--- src/rtl/bin_to_bcd_seq_pkg.sv ---
// Shared types and constants for the sequential binary-to-BCD converter.
// Also provides a pow10 helper that is used to size the overflow threshold.
package bcd_pkg;
  localparam int BCD_DIGIT_W = 4;
  localparam int DEF_DIGITS  = 4;
  localparam int DEF_BIN_W   = 14;

  function automatic int unsigned pow10(input int n);
    int unsigned r;
    r = 1;
    for (int i = 0; i < n; i++) r = r * 10;
    return r;
  endfunction

  localparam int unsigned MAX_DEC = pow10(DEF_DIGITS) - 1;
  localparam logic [BCD_DIGIT_W*DEF_DIGITS-1:0] BCD_NINES = {DEF_DIGITS{4'h9}};

  typedef enum logic [1:0] {
    IDLE  = 2'd0,
    SHIFT = 2'd1,
    DONE  = 2'd2
  } state_t;
endpackage

--- src/rtl/bin_to_bcd_seq_add3.sv ---
// Double-dabble digit corrector: adds 3 to a BCD digit that is 5 or more.
// The sum stays 4 bits wide, so nothing carries into the next digit.
module bcd_add3
  import bcd_pkg::*;
(
  input  logic [BCD_DIGIT_W-1:0] din,
  output logic [BCD_DIGIT_W-1:0] dout
);
  assign dout = (din >= 4'd5) ? din + 4'd3 : din;
endmodule

--- src/rtl/bin_to_bcd_seq.sv ---
// Sequential binary-to-BCD converter, one double-dabble step per clock; result held until next done.
// Optional macro BCD_SATURATE_EN: out-of-range inputs show all nines instead of the low digits.
module bin_to_bcd_seq
  import bcd_pkg::*;
#(
  parameter int BIN_W  = DEF_BIN_W,
  parameter int DIGITS = DEF_DIGITS
) (
  input  logic                         clk,
  input  logic                         rst,
  input  logic                         start,
  input  logic [BIN_W-1:0]             bin_in,
  output logic                         busy,
  output logic                         done,
  output logic [BCD_DIGIT_W*DIGITS-1:0] bcd,
  output logic                         ovf
);
  localparam int          SW    = BCD_DIGIT_W * DIGITS;
  localparam int          CW    = $clog2(BIN_W + 1);
  localparam int unsigned MAX_V = pow10(DIGITS) - 1;

  state_t          state_reg;
  logic [BIN_W-1:0] bin_reg;
  logic [SW-1:0]   scratch_reg;
  logic [CW-1:0]   cnt_reg;
  logic            ovf_next_reg;
  logic            busy_reg;
  logic            done_reg;
  logic [SW-1:0]   bcd_reg;
  logic            ovf_reg;

  logic [SW-1:0]   adj;
  logic [SW-1:0]   result_next;
  logic            in_ovf;
  logic            unused_msb;

  genvar gi;
  generate
    for (gi = 0; gi < DIGITS; gi++) begin : g_digit
      bcd_add3 u_add3 (
        .din  (scratch_reg[BCD_DIGIT_W*gi +: BCD_DIGIT_W]),
        .dout (adj[BCD_DIGIT_W*gi +: BCD_DIGIT_W])
      );
    end
  endgenerate

  // Top scratch bit is shifted out: this is what yields the value modulo 10^DIGITS.
  assign unused_msb = adj[SW-1];
  assign in_ovf     = (32'(bin_in) > MAX_V);

`ifdef BCD_SATURATE_EN
  assign result_next = ovf_next_reg ? {DIGITS{4'h9}} : scratch_reg;
`else
  assign result_next = scratch_reg;
`endif

  always_ff @(posedge clk) begin
    if (rst) begin
      state_reg    <= IDLE;
      bin_reg      <= '0;
      scratch_reg  <= '0;
      cnt_reg      <= '0;
      ovf_next_reg <= 1'b0;
      busy_reg     <= 1'b0;
      done_reg     <= 1'b0;
      bcd_reg      <= '0;
      ovf_reg      <= 1'b0;
    end else begin
      done_reg <= 1'b0;
      case (state_reg)
        IDLE: begin
          if (start) begin
            bin_reg      <= bin_in;
            scratch_reg  <= '0;
            cnt_reg      <= CW'(BIN_W);
            ovf_next_reg <= in_ovf;
            busy_reg     <= 1'b1;
            state_reg    <= SHIFT;
          end
        end
        SHIFT: begin
          {scratch_reg, bin_reg} <= {adj[SW-2:0], bin_reg, 1'b0};
          cnt_reg <= cnt_reg - CW'(1);
          if (cnt_reg == CW'(1)) state_reg <= DONE;
        end
        DONE: begin
          bcd_reg   <= result_next;
          ovf_reg   <= ovf_next_reg;
          done_reg  <= 1'b1;
          busy_reg  <= 1'b0;
          state_reg <= IDLE;
        end
        default: state_reg <= IDLE;
      endcase
    end
  end

  assign busy = busy_reg;
  assign done = done_reg;
  assign bcd  = bcd_reg;
  assign ovf  = ovf_reg;
endmodule
--- config.mk ---
export PLATFORM = ihp-sg13g2
export DESIGN_NAME = bin_to_bcd_seq
export DESIGN_NICKNAME = d
export VERILOG_FILES = /design/src/rtl/bin_to_bcd_seq_pkg.sv /design/src/rtl/bin_to_bcd_seq_add3.sv /design/src/rtl/bin_to_bcd_seq.sv
export SDC_FILE = /design/constraint.sdc
export NUM_CORES = 1
export LEC_CHECK = 0
export BUFFER_PORTS_ARGS = -buffer_cell sg13g2_buf_1
export CORE_MARGIN = 30
export CORE_UTILIZATION = 40
export DETAILED_ROUTE_END_ITERATION = 12
export MAX_ROUTING_LAYER = Metal4
export PLACE_DENSITY = 0.68
export SLEW_MARGIN = 40
export SYNTH_ARGS = -nofsm -noshare
export SYNTH_HDL_FRONTEND = slang
export SYNTH_HIERARCHICAL = 1
export SYNTH_SLANG_ARGS = --single-unit
--- constraint.sdc ---
create_clock -name clk -period 1.19 [get_ports clk]
set_clock_uncertainty 0.05 [all_clocks]
set_input_delay 0.119 -clock clk [delete_from_list [all_inputs] [get_ports clk]]
set_output_delay 0.119 -clock clk [all_outputs]
set_load 0.05 [all_outputs]
; ---- After elaboration in Yosys (flattened, before gate mapping)
; Index checks and enable logic that the tools add are counted.
[totals]
register_bits = 56
inputBits = 17
[classes]
n_addsub = 5
n_lt_le_gt_ge = 5
n_eq_ne = 5
mux = 16
n_reduce_logical = 7
[ops]
columns = op, count
row1 = case mux 16 bit (2 select lines), 1
row2 = case mux 14 bit (2 select lines), 1
row3 = ">= comparator 4 x 3 -> 1 bit, second input constant", 4
row4 = 2-to-1 mux 16 bit, 1
row5 = 2-to-1 mux 4 bit, 4
row6 = "> comparator 14 bit, second input constant", 1
row7 = 2-to-1 mux 14 bit, 1
row8 = "adder 4 x 2 -> 4 bit, second input constant", 3
row9 = case mux 4 bit (2 select lines), 1
row10 = AND reduction 2 bit, 4
row11 = "equality test 4 x 1 -> 1 bit, second input constant", 1
row12 = 2-to-1 mux 2 bit, 2
row13 = "inequality test 2 bit, second input constant", 2
row14 = case mux 2 bit (2 select lines), 1
row15 = nonzero test 2 bit, 2
row16 = "subtractor 4 x 1 -> 4 bit, second input constant", 1
row17 = "adder 3 x 2 -> 3 bit, second input constant", 1
row18 = 2-to-1 mux 3 bit, 1
row19 = "equality test 2 x 1 -> 1 bit, second input constant", 1
row20 = "equality test 2 bit, second input constant", 1
row21 = logical NOT 2 bit, 1
row22 = 2-to-1 mux 1 bit, 2
row23 = case mux 1 bit (2 select lines), 1

; ---- Logic depth before layout (Yosys ltp)
; Gate-level depths: netlist of run 1.
[logic_depth]
word_depth = 3
mapped_depth = 7
mapped_depth_nobuf = 4

; ---- Hierarchy
; Netlist of run 1, hierarchy kept.
[by_module_without_submodules]
columns = mod, instances, cells_per_inst, area_per_inst_um2, seq_area_each_um2
row1 = bin_to_bcd_seq, 1, 238, 4656.9, 2743.4
row2 = bcd_add3, 4, 13, 143.3, 0.0

; ---- Worst setup path after synthesis of run 1
; OpenSTA, ideal clock, no wires.
[synth_timing]
path_type = register to register
start = reg state_reg[1]
end = reg scratch_reg[10], in the netlist result_next[10]
setup_time_ns = 0.117
arrival_time_ns = 0.827
path_slack_ns = 0.196
path_stages_with_launch = 8
path_buffers = 3
period_less_slack_ns = 0.994
path_cell_list = dfrbpq_1 -> buf_16 -> nand2b_2 -> buf_8 -> nor2_2 -> buf_8 -> and2_1 -> a21o_1
[synth_between]
elab_chain_len = 3
elab_cells_between_ends = 6
cone_classes = eq/ne (2) / mux (1) / reduce/logical (3)
[synth_rtl]
columns = element, line
row1 = from (decl), bin_to_bcd_seq.sv:22  ; state_t state_reg;
row2 = from (signal assigned), bin_to_bcd_seq.sv:59  ; state_reg <= IDLE;
row3 = from (signal assigned), bin_to_bcd_seq.sv:78  ; state_reg <= SHIFT;
row4 = from (signal assigned), bin_to_bcd_seq.sv:84  ; if (cnt_reg == CW'(1)) state_reg <= DONE;
row5 = equality test 2 x 1 -> 1 bit / logical NOT 2 bit (equally long branches), bin_to_bcd_seq.sv:70  ; case (state_reg)
row6 = nonzero test 2 bit (no line) / inequality test 2 bit (equally long branches), --
row7 = AND reduction 2 bit (no line), --
row8 = to (signal assigned), bin_to_bcd_seq.sv:82  ; {scratch_reg, bin_reg} <= {adj[SW-2:0], bin_reg, 1'b0};
row9 = to (decl), bin_to_bcd_seq.sv:24  ; logic [SW-1:0] scratch_reg;
; Parallel ways exist; a longest one is shown, timed or not.
; A chain may end at the register's enable or synchronous reset.

; ---- Final worst setup path of run 1
[layout_timing]
start = reg state_reg[0]
end = reg bin_reg[4]
[layout_between]
elab_chain_len = 3
elab_cells_between_ends = 6
cone_classes = eq/ne (2) / mux (1) / reduce/logical (3)
[layout_rtl]
columns = element, line
row1 = equality test 2 x 1 -> 1 bit / logical NOT 2 bit (equally long branches), bin_to_bcd_seq.sv:70
row2 = nonzero test 2 bit (no line) / inequality test 2 bit (equally long branches), --
row3 = AND reduction 2 bit (no line), --
row4 = to (signal assigned), bin_to_bcd_seq.sv:73  ; bin_reg <= bin_in;
row5 = to (signal assigned), bin_to_bcd_seq.sv:82
row6 = to (decl), bin_to_bcd_seq.sv:23  ; logic [BIN_W-1:0] bin_reg;
; Parallel ways exist; a longest one is shown, timed or not.

==> results of run 1 <==
-- power groups by stage --
stage | combinational [uW] | sequential [uW] | clock [uW]
floorplan | 199 | 2670 | 0
global placement | 220 | 2670 | 0
detailed placement | 225 | 2680 | 0
CTS | 226 | 2640 | 684
global route | 254 | 2640 | 749
finish | 229 | 2640 | 659
-- cell usage in the layout, fill, tap and decap left out --
master            n
sg13g2_and2_1    17
sg13g2_nor4_1     1
sg13g2_nand3_1    3
sg13g2_a221oi_1   3
sg13g2_nand4_1    1
sg13g2_nor3_1    15
sg13g2_mux2_2     8
sg13g2_nor2_2     3
sg13g2_tiehi     56
sg13g2_or2_2      5
sg13g2_o21ai_1    9
sg13g2_nand2b_1   9
sg13g2_nand2_1    2
sg13g2_xnor2_1    3
sg13g2_dfrbpq_1  56
sg13g2_a21o_1    20
sg13g2_nor2_1    41
sg13g2_nor3_2     1
sg13g2_nand2b_2   1
sg13g2_mux2_1    13
sg13g2_nor2b_1    9
sg13g2_a21oi_2    1
sg13g2_inv_1     27
sg13g2_a22oi_1   22
sg13g2_buf_4     10
sg13g2_buf_1     53
sg13g2_a21oi_1    3
-- through the flow --
step,instance area (um2),std cells
floorplan,5610,343
global placement,5730,383
detailed placement,5730,383
CTS,5860,392
global route,5860,392
finish,5860,392
-- worst min path at each step --
stage / start / to / cells after the start
6_report: bin_in[13] / ovf_next_reg / 3
5_1_grt: bin_in[13] / ovf_next_reg / 3
4_1_cts: bin_in[13] / ovf_next_reg / 3
3_5_place_dp: bin_reg[12] / bin_reg[12] / 2
3_3_place_gp: bin_reg[5] / bin_reg[5] / 2
2_1_floorplan: bin_in[13] / ovf_next_reg / 2
-- cell type report --
cell class | instances | area, um2 | area share (%)
flip-flops and latches | 56 | 2740 | 46.8
multi-input cells | 190 | 2030 | 34.7
tie cells | 56 | 406 | 6.94
repair buffers | 54 | 399 | 6.81
inverters | 27 | 147 | 2.51
clock buffers | 9 | 131 | 2.23
-- per-layer routing --
metal | wire, um | vias up | global-route usage (%)
Metal5 | 0 | - | -
Metal4 | 107 | 0 | 0
Metal3 | 3820 | 17 | 6.25
Metal2 | 4630 | 881 | 9.51
Metal1 | - | 1170 | -
-- worst max-delay path, delay by kind of cell (launching register included) --
kind,cells,cell delay (ns)
buffers and inverters,1,0.18
AND/OR/NAND/NOR,3,0.29
multiplexers,1,0.17
flip-flops,1,0.26
==> impl_results.html, run 1 <==
<table>
<tr><th>Metric</th><th>Value</th></tr>
<tr><th colspan="2">Status</th></tr>
<tr><td>Result of the run</td><td>completed</td></tr>
<tr><th colspan="2">CTS</th></tr>
<tr><td>Maximum level of the CTS H-tree</td><td>3</td></tr>
<tr><td>Total setup buffers inserted after CTS</td><td>0</td></tr>
<tr><td>CTS tree</td><td>built</td></tr>
<tr><td>Clock latency on the worst-skew pair</td><td>0.24 ns</td></tr>
<tr><td>Post-CTS Hold Fix Bufs</td><td>0</td></tr>
<tr><td>TritonCTS Buffers</td><td>9</td></tr>
<tr><td>Number of sinks driven by the clock tree</td><td>56</td></tr>
<tr><td>Clock root buffer</td><td>sg13g2_buf_4</td></tr>
<tr><td>Count of cells resized by post-cts repair</td><td>0</td></tr>
<tr><td>Clock tree buffer depth</td><td>2</td></tr>
<tr><td>Clock input transition at the sequential cells of the worst setup and hold paths</td><td>~0.050 ns</td></tr>
<tr><th colspan="2">Floorplanning</th></tr>
<tr><td>Cell Rows</td><td>30</td></tr>
<tr><td>Inserted tap cell count</td><td>0</td></tr>
<tr><td>IO Pins</td><td>36</td></tr>
<tr><td>Effective utilization at floorplan</td><td>about two fifths</td></tr>
<tr><td>Die span in x</td><td>roughly 170 um</td></tr>
<tr><td>Die height</td><td>174 um</td></tr>
<tr><td>Area of the core</td><td>approximately 13000 um2</td></tr>
<tr><td>Die Outline Area</td><td>around 30000 um2</td></tr>
<tr><th colspan="2">STA</th></tr>
<tr><td>Post-layout min period</td><td>1.09 ns</td></tr>
<tr><td>Worst hold slack after final layout</td><td>between 0.02 and 0.025 ns</td></tr>
<tr><td>Total negative setup slack</td><td>0 ns</td></tr>
<tr><td>Max Freq</td><td>just over 900 MHz</td></tr>
<tr><td>Max-Slew Margin vs Limit</td><td>around nine tenths</td></tr>
<tr><td>RSZ-0062 raised after global routing</td><td>false</td></tr>
<tr><td>Setup slack after layout</td><td>0.0967 ns</td></tr>
<tr><td>Count of final hold-check violations</td><td>0</td></tr>
<tr><td>Transition time at the pin with the least slew margin</td><td>0.241 ns</td></tr>
<tr><td>Final setup vio count</td><td>0</td></tr>
<tr><td>Final worst path period share</td><td>between 90% and 100%</td></tr>
<tr><td>Final Max Tran Viols</td><td>0</td></tr>
<tr><td>Number of max-fanout violations in the final report</td><td>0</td></tr>
<tr><th colspan="2">Yosys</th></tr>
<tr><td>Synthesized area divided by synthesized cell count</td><td>about 18 um2</td></tr>
<tr><td>Mapped Cells</td><td>288</td></tr>
<tr><td>Post-synthesis instance area</td><td>~5200 um2</td></tr>
<tr><td>Syn. warnings</td><td>7</td></tr>
<tr><th colspan="2">Worst hold path</th></tr>
<tr><td>Hold/Removal Path Class</td><td>primary input to flop</td></tr>
<tr><th colspan="2">Power and ir drop</th></tr>
<tr><td>Leakage Power</td><td>between 0.4 and 0.5 uW</td></tr>
<tr><td>Peak supply drop</td><td>between 4000 and 5000 uV</td></tr>
<tr><td>Internal cell power</td><td>about 3000 uW</td></tr>
<tr><td>Fraction of power consumed by the clock network</td><td>a little under a fifth</td></tr>
<tr><td>Flop pwr share</td><td>74.8%</td></tr>
<tr><td>Switching fraction of total power</td><td>between 15 and 20%</td></tr>
<tr><td>Combinational power share</td><td>around 6.5%</td></tr>
<tr><td>Switching component of the power</td><td>544 uW</td></tr>
<tr><td>Total power density per cell area</td><td>around 600 nW/um2</td></tr>
<tr><td>Power consumption</td><td>around 3500 uW</td></tr>
<tr><th colspan="2">Place</th></tr>
<tr><td>Routability-driven placement congestion ratio</td><td>approximately 0.64</td></tr>
<tr><td>Post-DP HPWL</td><td>approximately 6700 um</td></tr>
<tr><td>Worst slack at placement</td><td>0.115 ns</td></tr>
<tr><td>Count of input and output buffers</td><td>35</td></tr>
<tr><th colspan="2">Global routing</th></tr>
<tr><td>Global-route wire length before repair</td><td>roughly 14000 um</td></tr>
<tr><td>Largest net degree at the start of global routing</td><td>9</td></tr>
<tr><td>Number of global-route vias before repair</td><td>2200</td></tr>
<tr><td>Number of antenna violations at the first check in global routing</td><td>0</td></tr>
<tr><td>Combined global-route utilization of all metal layers</td><td>between 5 and 6%</td></tr>
<tr><td>Global route total overflow</td><td>0</td></tr>
<tr><th colspan="2">Worst setup path</th></tr>
<tr><td>Worst R2R Setup Slack</td><td>about 0.097 ns</td></tr>
<tr><td>Type of destination of the critical path</td><td>flop</td></tr>
<tr><td>Critical-path cell list</td><td>nand2b_2 &gt; buf_1 &gt; mux2_1 &gt; nor2_1 &gt; nor3_1</td></tr>
<tr><td>CP Launch Point</td><td>state_reg[0]</td></tr>
<tr><td>Count of cells along the worst register-to-register path</td><td>5</td></tr>
<tr><td>Destination of the worst register-to-register timing path</td><td>bin_reg[4]</td></tr>
<tr><td>Worst setup path endpoint</td><td>bin_reg[4]</td></tr>
<tr><td>Type of the setup path with the least slack</td><td>flop to flop</td></tr>
<tr><td>Crit path launch type</td><td>flop</td></tr>
<tr><td>Arr. time, crit path</td><td>1.14 ns</td></tr>
<tr><td>Maximum single-stage delay on the critical path</td><td>0.26 ns</td></tr>
<tr><td>Critical R2R Launch</td><td>state_reg[0]</td></tr>
<tr><td>Largest fanout on the critical path</td><td>7</td></tr>
<tr><td>Critical path data required time</td><td>around 1.2 ns</td></tr>
<tr><td>Slowest cell on the critical path</td><td>sg13g2_dfrbpq_1</td></tr>
<tr><th colspan="2">Detailed routing</th></tr>
<tr><td>1st-iter DRT viols</td><td>91</td></tr>
<tr><td>Residual DRC</td><td>0</td></tr>
<tr><td>Remaining antenna violation count after routing</td><td>0</td></tr>
<tr><td>Detailed-router iteration count before antenna repair</td><td>5</td></tr>
<tr><td>Routed vias/inst</td><td>between 5 and 6</td></tr>
<tr><td>Routed len/inst</td><td>around 22 um</td></tr>
<tr><td>Post-Route WL</td><td>between 8000 and 9000 um</td></tr>
<tr><td>Via count</td><td>about 2100</td></tr>
<tr><th colspan="2">Flow run</th></tr>
<tr><td>Max capacitance violation total</td><td>0</td></tr>
<tr><th colspan="2">Layout</th></tr>
<tr><td>Filler Cell Count</td><td>roughly 800</td></tr>
<tr><td>Layout Nets</td><td>around 400</td></tr>
<tr><td>Layout cell share with drive strength beyond 1</td><td>under 10%</td></tr>
<tr><td>Count of inserted antenna diode cells</td><td>0</td></tr>
<tr><td>Area overhead of the layout relative to synthesis</td><td>12.5%</td></tr>
<tr><td>Final design utilization</td><td>between 40% and 50%</td></tr>
</table>
(Power assumes the default switching activity.)
==> inputs of run 2 (changes only) <==
Settings changed: CORE_ASPECT_RATIO set to 0.5.
==> run 2 against run 1 <==
  * Total power up 9.5%
  * Non-clock buffer count up 1
  * Die area up 2.7%
==> impl_results.html, run 2 (synthesized netlist as in run 1, its figures left out) <==
<table>
<tr><th>Metric</th><th>Value</th></tr>
<tr><th colspan="2">STA</th></tr>
<tr><td>Post-layout min period</td><td>about 1.1 ns</td></tr>
<tr><td>Number of max-fanout violations in the final report</td><td>0</td></tr>
<tr><td>Final setup vio count</td><td>0</td></tr>
<tr><td>Max Freq</td><td>approximately 920 MHz</td></tr>
<tr><td>Transition time at the pin with the least slew margin</td><td>around 0.23 ns</td></tr>
<tr><td>Count of final hold-check violations</td><td>0</td></tr>
<tr><td>Total negative setup slack</td><td>0 ns</td></tr>
<tr><td>Max-Slew Margin vs Limit</td><td>90.7%</td></tr>
<tr><td>Worst hold slack after final layout</td><td>between 0.08 and 0.09 ns</td></tr>
<tr><td>Final Max Tran Viols</td><td>0</td></tr>
<tr><td>RSZ-0062 raised after global routing</td><td>false</td></tr>
<tr><td>Final worst path period share</td><td>between 90% and 100%</td></tr>
<tr><th colspan="2">Worst setup path</th></tr>
<tr><td>Critical path data required time</td><td>roughly 1.2 ns</td></tr>
<tr><td>Crit path launch type</td><td>flop</td></tr>
<tr><td>Number of buffer and inverter instances along the worst setup path</td><td>2</td></tr>
<tr><td>Arr. time, crit path</td><td>about 1.1 ns</td></tr>
<tr><td>Most prevalent standard cell on the critical path</td><td>sg13g2_buf_1</td></tr>
<tr><td>Maximum single-stage delay on the critical path</td><td>0.21 ns</td></tr>
<tr><td>Top cell family by delay on the critical path</td><td>simple AND/OR/NAND/NOR gates</td></tr>
<tr><td>Largest fanout on the critical path</td><td>8</td></tr>
<tr><td>Slowest cell on the critical path</td><td>sg13g2_dfrbpq_1</td></tr>
<tr><td>Type of the setup path with the least slack</td><td>flop to flop</td></tr>
<tr><td>Critical-path cell list</td><td>buf_1 &gt; or2_2 &gt; buf_1 &gt; nor2_1 &gt; nor3_1</td></tr>
<tr><td>Type of destination of the critical path</td><td>flop</td></tr>
<tr><th colspan="2">Layout</th></tr>
<tr><td>Area of combinational cells with multiple inputs</td><td>around 2000 um2</td></tr>
<tr><td>Commonest non-fill, non-tap cells in the layout</td><td>sg13g2_dfrbpq_1 (56), sg13g2_tiehi (56), sg13g2_buf_1 (53)</td></tr>
<tr><td>Layout Nets</td><td>412</td></tr>
<tr><td>Layout cell share with drive strength beyond 1</td><td>~7.6%</td></tr>
<tr><td>Area overhead of the layout relative to synthesis</td><td>14.3%</td></tr>
<tr><td>Count of inserted antenna diode cells</td><td>0</td></tr>
<tr><td>Filler Cell Count</td><td>755</td></tr>
<tr><td>Seq. cell area</td><td>2740 um2</td></tr>
<tr><th colspan="2">Worst hold path</th></tr>
<tr><td>Hold/Removal Path Class</td><td>primary input to flop</td></tr>
<tr><th colspan="2">Place</th></tr>
<tr><td>Routability-driven placement congestion ratio</td><td>approximately 0.61</td></tr>
<tr><td>Count of input and output buffers</td><td>35</td></tr>
<tr><td>Post-DP HPWL</td><td>between 6000 and 7000 um</td></tr>
<tr><th colspan="2">CTS</th></tr>
<tr><td>Clock input transition at the sequential cells of the worst setup and hold paths</td><td>0.03 ns</td></tr>
<tr><td>Post-CTS Hold Fix Bufs</td><td>0</td></tr>
<tr><td>Total setup buffers inserted after CTS</td><td>0</td></tr>
<tr><td>Number of sinks driven by the clock tree</td><td>56</td></tr>
<tr><td>TritonCTS Buffers</td><td>9</td></tr>
<tr><td>Clock root buffer</td><td>sg13g2_buf_8</td></tr>
<tr><td>Count of cells resized by post-cts repair</td><td>0</td></tr>
<tr><td>Clock tree buffer depth</td><td>2</td></tr>
<tr><td>Clock latency on the worst-skew pair</td><td>between 0.15 and 0.2 ns</td></tr>
<tr><td>CTS tree</td><td>built</td></tr>
<tr><td>Maximum level of the CTS H-tree</td><td>3</td></tr>
<tr><th colspan="2">Floorplanning</th></tr>
<tr><td>Cell Rows</td><td>21</td></tr>
<tr><td>Die height</td><td>between 100 and 150 um</td></tr>
<tr><td>Effective utilization at floorplan</td><td>40.8%</td></tr>
<tr><td>Die span in x</td><td>around 220 um</td></tr>
<tr><td>Inserted tap cell count</td><td>0</td></tr>
<tr><td>IO Pins</td><td>36</td></tr>
<tr><td>Die Outline Area</td><td>between 30000 and 40000 um2</td></tr>
<tr><td>Area of the core</td><td>about 13000 um2</td></tr>
<tr><th colspan="2">Detailed routing</th></tr>
<tr><td>Post-Route WL</td><td>~8000 um</td></tr>
<tr><td>Residual DRC</td><td>0</td></tr>
<tr><td>Routed len/inst</td><td>between 20 and 25 um</td></tr>
<tr><td>Via count</td><td>roughly 2100</td></tr>
<tr><td>Remaining antenna violation count after routing</td><td>0</td></tr>
<tr><td>Routed vias/inst</td><td>5.31</td></tr>
<tr><td>1st-iter DRT viols</td><td>around 100</td></tr>
<tr><td>Detailed-router iteration count before antenna repair</td><td>4</td></tr>
<tr><th colspan="2">Power and ir drop</th></tr>
<tr><td>Leakage Power</td><td>about 0.45 uW</td></tr>
<tr><td>Total power density per cell area</td><td>649 nW/um2</td></tr>
<tr><td>Peak supply drop</td><td>~8000 uV</td></tr>
<tr><th colspan="2">Global routing</th></tr>
<tr><td>Number of antenna violations at the first check in global routing</td><td>0</td></tr>
<tr><td>Number of global-route vias before repair</td><td>2180</td></tr>
<tr><td>Global-route wire length before repair</td><td>approximately 13000 um</td></tr>
<tr><td>Largest net degree at the start of global routing</td><td>9</td></tr>
<tr><td>Combined global-route utilization of all metal layers</td><td>5.13%</td></tr>
<tr><td>Global route total overflow</td><td>0</td></tr>
<tr><th colspan="2">Flow run</th></tr>
<tr><td>Max capacitance violation total</td><td>0</td></tr>
<tr><th colspan="2">Status</th></tr>
<tr><td>Result of the run</td><td>completed</td></tr>
</table>
run 2: final timing paths:
kind | startpoint | endpoint | slack (ns) | depth (start not counted)
worst max-delay path | state_reg[1] | bin_reg[7] | 0.11 | 5
worst min-delay path | bin_in[13] | ovf_next_reg | 0.08 | 3
worst max register to register | state_reg[1] | bin_reg[7] | 0.11 | 5
worst min register to register | bin_reg[11] | bin_reg[11] | 0.26 | 2
run 2: metal layers:
metal,part of all wire [%],routed length [um],GRT usage (%)
Metal5,0,0,-
Metal4,1.7,139,0
Metal3,41,3340,5.57
Metal2,57,4690,9.70
run 2: power by group:
part	switching [uW]	internal, uW
Combinational	131	96.5
Clock	426	557
Sequential	30.1	2620
Total	587	3270
run 2: through the flow:
step | total power, uW | area, um2 | util, % | cells | setup WS, ns
4_1_cts | 3900 | 5950 | 46.6 | 393 | 0.104
5_1_grt | 3980 | 5950 | 46.6 | 393 | 0.0251
3_3_place_gp | 2900 | 5740 | 44.9 | 384 | 0.138
2_1_floorplan | 2870 | 5610 | - | 343 | 0.196
3_5_place_dp | 2900 | 5740 | 44.9 | 384 | 0.118
6_report | 3860 | 5950 | 46.6 | 393 | 0.106
run 2: area by class of cell:
cell class / instances / area share, %
clock buffers: 9 / 3.57
inverters: 27 / 2.47
multi-input cells: 190 / 34.2
flip-flops and latches: 56 / 46.1
tie cells: 56 / 6.83
repair buffers: 55 / 6.86
run 2: worst reg2reg max path, stage delays in order, from the launching register on:
cell and delay, ns:
sg13g2_dfrbpq_1 0.21, sg13g2_buf_1 0.16, sg13g2_or2_2 0.19, sg13g2_buf_1 0.18, sg13g2_nor2_1 0.07, sg13g2_nor3_1 0.10
==> inputs of run 3 (changes only) <==
Settings changed: PLACE_DENSITY 0.68 to 0.69, SYNTH_HIERARCHICAL 1 to not set.
==> run 3 against run 2 <==
  * Final cell count fell by 1.8%
  * Register-to-register slack hardly changed
  * Total power increased by 2.0%
  * Synthesized cell count shrank 3.8%
  * Global-route usage rose by 0.25 points
  * Synthesized area is 7.7% lower
  * Non-clock buffer count increased by 4
  * Critical endpoint is now bin_reg[4]
==> impl_results.html, run 3 <==
<table>
<tr><th>Metric</th><th>Value</th></tr>
<tr><th colspan="2">Yosys</th></tr>
<tr><td>Dominant register cell in the synthesized netlist</td><td>sg13g2_dfrbpq_1</td></tr>
<tr><td>Synthesized area divided by synthesized cell count</td><td>between 15 and 20 um2</td></tr>
<tr><td>Number of library cell types mapped by synthesis</td><td>27</td></tr>
<tr><td>Proportion of netlist area held by the largest area contributor</td><td>57.1%</td></tr>
<tr><td>Post-synthesis instance area</td><td>4810 um2</td></tr>
<tr><td>Library cell with the largest summed area after synthesis</td><td>sg13g2_dfrbpq_1</td></tr>
<tr><td>Syn. warnings</td><td>1</td></tr>
<tr><td>Most numerous cell types in the synthesized netlist</td><td>sg13g2_dfrbpq_1 (56), sg13g2_inv_1 (36), sg13g2_nand2_1 (27), sg13g2_a22oi_1 (24)</td></tr>
<tr><td>Mapped Cells</td><td>277</td></tr>
<tr><td>Cell types occupying the most area after synthesis</td><td>sg13g2_dfrbpq_1 (57%), sg13g2_a22oi_1 (5.4%), sg13g2_a221oi_1 (4.2%)</td></tr>
<tr><td>Register bit total from synthesis</td><td>56</td></tr>
<tr><td>Register area share after synthesis</td><td>between 50% and 60%</td></tr>
<tr><td>Cell with the most instances after synthesis</td><td>sg13g2_dfrbpq_1</td></tr>
<tr><th colspan="2">Worst hold path</th></tr>
<tr><td>Cell depth of the worst min-delay path</td><td>3</td></tr>
<tr><td>Hold/Removal Path Class</td><td>primary input to flop</td></tr>
<tr><th colspan="2">Detailed routing</th></tr>
<tr><td>Total routed wire length on the Metal2 layer</td><td>between 4000 and 5000 um</td></tr>
<tr><td>1st-iter DRT viols</td><td>roughly 170</td></tr>
<tr><td>Post-Route WL</td><td>slightly above 8000 um</td></tr>
<tr><td>Residual DRC</td><td>0</td></tr>
<tr><td>Routed len/inst</td><td>between 20 and 25 um</td></tr>
<tr><td>Metal4 layer wire length in the routed design</td><td>roughly 120 um</td></tr>
<tr><td>Via count</td><td>~2100</td></tr>
<tr><td>Detailed-router iteration count before antenna repair</td><td>4</td></tr>
<tr><td>Remaining antenna violation count after routing</td><td>0</td></tr>
<tr><td>Routed vias/inst</td><td>roughly 5.5</td></tr>
<tr><td>Total Metal3 wirelength after detailed routing</td><td>3460 um</td></tr>
<tr><th colspan="2">Worst setup path</th></tr>
<tr><td>Number of buffer and inverter instances along the worst setup path</td><td>2</td></tr>
<tr><td>Count of cells along the worst register-to-register path</td><td>5</td></tr>
<tr><td>Type of destination of the critical path</td><td>flop</td></tr>
<tr><td>Maximum single-stage delay on the critical path</td><td>0.23 ns</td></tr>
<tr><td>Critical path data required time</td><td>approximately 1.2 ns</td></tr>
<tr><td>Largest fanout on the critical path</td><td>8</td></tr>
<tr><td>Crit path launch type</td><td>flop</td></tr>
<tr><td>Slowest cell on the critical path</td><td>sg13g2_dfrbpq_1</td></tr>
<tr><td>Type of the setup path with the least slack</td><td>flop to flop</td></tr>
<tr><td>Top cell family by delay on the critical path</td><td>simple AND/OR/NAND/NOR gates</td></tr>
<tr><td>Arr. time, crit path</td><td>approximately 1.1 ns</td></tr>
<tr><td>Critical-path cell list</td><td>or2_1 &gt; nand2_2 &gt; buf_8 &gt; buf_2 &gt; a221oi_1</td></tr>
<tr><td>Number of stages on the worst setup path</td><td>5</td></tr>
<tr><th colspan="2">CTS</th></tr>
<tr><td>Maximum level of the CTS H-tree</td><td>3</td></tr>
<tr><td>Number of sinks driven by the clock tree</td><td>56</td></tr>
<tr><td>TritonCTS Buffers</td><td>9</td></tr>
<tr><td>Count of cells resized by post-cts repair</td><td>0</td></tr>
<tr><td>Clock latency on the worst-skew pair</td><td>around 0.17 ns</td></tr>
<tr><td>Clock tree buffer depth</td><td>2</td></tr>
<tr><td>Total setup buffers inserted after CTS</td><td>0</td></tr>
<tr><td>Clock input transition at the sequential cells of the worst setup and hold paths</td><td>roughly 0.030 ns</td></tr>
<tr><td>CTS tree</td><td>built</td></tr>
<tr><td>Clock root buffer</td><td>sg13g2_buf_8</td></tr>
<tr><td>Post-CTS Hold Fix Bufs</td><td>0</td></tr>
<tr><th colspan="2">STA</th></tr>
<tr><td>Max Freq</td><td>roughly 930 MHz</td></tr>
<tr><td>Post-layout min period</td><td>roughly 1.1 ns</td></tr>
<tr><td>Transition time at the pin with the least slew margin</td><td>between 0.2 and 0.25 ns</td></tr>
<tr><td>Final worst path period share</td><td>around nine tenths</td></tr>
<tr><td>Count of final hold-check violations</td><td>0</td></tr>
<tr><td>Worst hold slack after final layout</td><td>around 0.078 ns</td></tr>
<tr><td>Final Max Tran Viols</td><td>0</td></tr>
<tr><td>Max-Slew Margin vs Limit</td><td>between 90% and 100%</td></tr>
<tr><td>Final setup vio count</td><td>0</td></tr>
<tr><td>RSZ-0062 raised after global routing</td><td>false</td></tr>
<tr><td>Total negative setup slack</td><td>0 ns</td></tr>
<tr><td>Number of max-fanout violations in the final report</td><td>0</td></tr>
<tr><th colspan="2">Power and ir drop</th></tr>
<tr><td>Peak supply drop</td><td>roughly 15000 uV</td></tr>
<tr><td>Total power density per cell area</td><td>about 700 nW/um2</td></tr>
<tr><td>Leakage Power</td><td>roughly 0.40 uW</td></tr>
<tr><th colspan="2">Floorplanning</th></tr>
<tr><td>IO Pins</td><td>36</td></tr>
<tr><td>Area of the core</td><td>roughly 12000 um2</td></tr>
<tr><td>Die height</td><td>138 um</td></tr>
<tr><td>Cell Rows</td><td>20</td></tr>
<tr><td>Effective utilization at floorplan</td><td>about two fifths</td></tr>
<tr><td>Inserted tap cell count</td><td>0</td></tr>
<tr><td>Die Outline Area</td><td>around 30000 um2</td></tr>
<tr><td>Die span in x</td><td>around 220 um</td></tr>
<tr><th colspan="2">Status</th></tr>
<tr><td>Result of the run</td><td>completed</td></tr>
<tr><th colspan="2">Layout</th></tr>
<tr><td>Area of combinational cells with multiple inputs</td><td>between 1500 and 2000 um2</td></tr>
<tr><td>Layout Nets</td><td>405</td></tr>
<tr><td>Layout cell share with drive strength beyond 1</td><td>under 10%</td></tr>
<tr><td>Seq. cell area</td><td>2740 um2</td></tr>
<tr><td>Area overhead of the layout relative to synthesis</td><td>17.8%</td></tr>
<tr><td>Count of inserted antenna diode cells</td><td>0</td></tr>
<tr><td>Commonest non-fill, non-tap cells in the layout</td><td>sg13g2_dfrbpq_1 (56), sg13g2_tiehi (56), sg13g2_buf_1 (51)</td></tr>
<tr><td>Filler Cell Count</td><td>roughly 700</td></tr>
<tr><th colspan="2">Place</th></tr>
<tr><td>Count of input and output buffers</td><td>35</td></tr>
<tr><td>Routability-driven placement congestion ratio</td><td>between 0.6 and 0.7</td></tr>
<tr><td>Post-DP HPWL</td><td>between 6000 and 7000 um</td></tr>
<tr><th colspan="2">Global routing</th></tr>
<tr><td>Global-route wire length before repair</td><td>13500 um</td></tr>
<tr><td>Global route total overflow</td><td>0</td></tr>
<tr><td>Number of global-route vias before repair</td><td>~2200</td></tr>
<tr><td>Number of antenna violations at the first check in global routing</td><td>0</td></tr>
<tr><td>Largest net degree at the start of global routing</td><td>9</td></tr>
<tr><td>Combined global-route utilization of all metal layers</td><td>approximately 5.4%</td></tr>
<tr><th colspan="2">Flow run</th></tr>
<tr><td>Max capacitance violation total</td><td>0</td></tr>
</table>
-- run 3: cell count changes in the layout (fill, tap and decap cells not counted), sizes merged, moves of 6 or more --
cell / delta
nor2: -26
and2: -14
mux2: -19
a21o: -19
a21oi: +19
nor4: +6
nor3: -14
a221oi: +11
o21ai: +13
nand2: +26
inv: +9
-- run 3: cell families after synthesis --
logic type             Yosys count  synth area share, %
buffers and inverters           50                 8.49
other                            1                0.151
flip-flops                      56                 57.1
multiplexers                     2                0.755
AND/OR/NAND/NOR                 81                 14.1
XOR/XNOR                         3                0.906
AO/OA/AOI/OAI                   84                 18.5
-- run 3: routing by layer --
metal   vias up  share of wire (%)  track usage (%)
Metal1     1168                  -                -
Metal2      911                 57             9.66
Metal3       33                 42             6.26
Metal4        0                1.4                0
Metal5        -                  0                -
-- run 3: tightest hold or removal path: stages --
cell	delay [ns]
sg13g2_buf_1	0.05
sg13g2_nand2_1	0.04
sg13g2_a221oi_1	0.05
-- run 3: final cells by class --
type,count,share of cell area (%)
tie cells,56,7.17
clock buffers,9,3.75
inverters,36,3.46
repair buffers,59,8.07
flip-flops and latches,56,48.4
multi-input cells,170,29.1
-- run 3: final timing paths --
check                     from    endpoint  slack [ns]
setup / recovery  state_reg[0]  bin_reg[4]        0.12
hold / removal       bin_in[1]  bin_reg[1]        0.08
setup reg to reg  state_reg[0]  bin_reg[4]        0.12
hold reg to reg     bin_reg[8]  bin_reg[8]        0.25
-- run 3: report_power, final --
part	switching [uW]	internal [uW]
sequential	37.4	2650
combinational	172	107
clock	416	556
-- run 3: through the flow --
stage	total power [uW]	util [%]	setup slack (ns)	cell area, um2	cells
floorplan	2920	-	0.281	5210	332
global placement	2980	46.7	0.161	5450	377
detailed placement	2990	46.7	0.109	5450	377
CTS	3970	48.5	0.0950	5660	386
global route	4080	48.5	0.0306	5660	386
finish	3940	48.5	0.115	5660	386
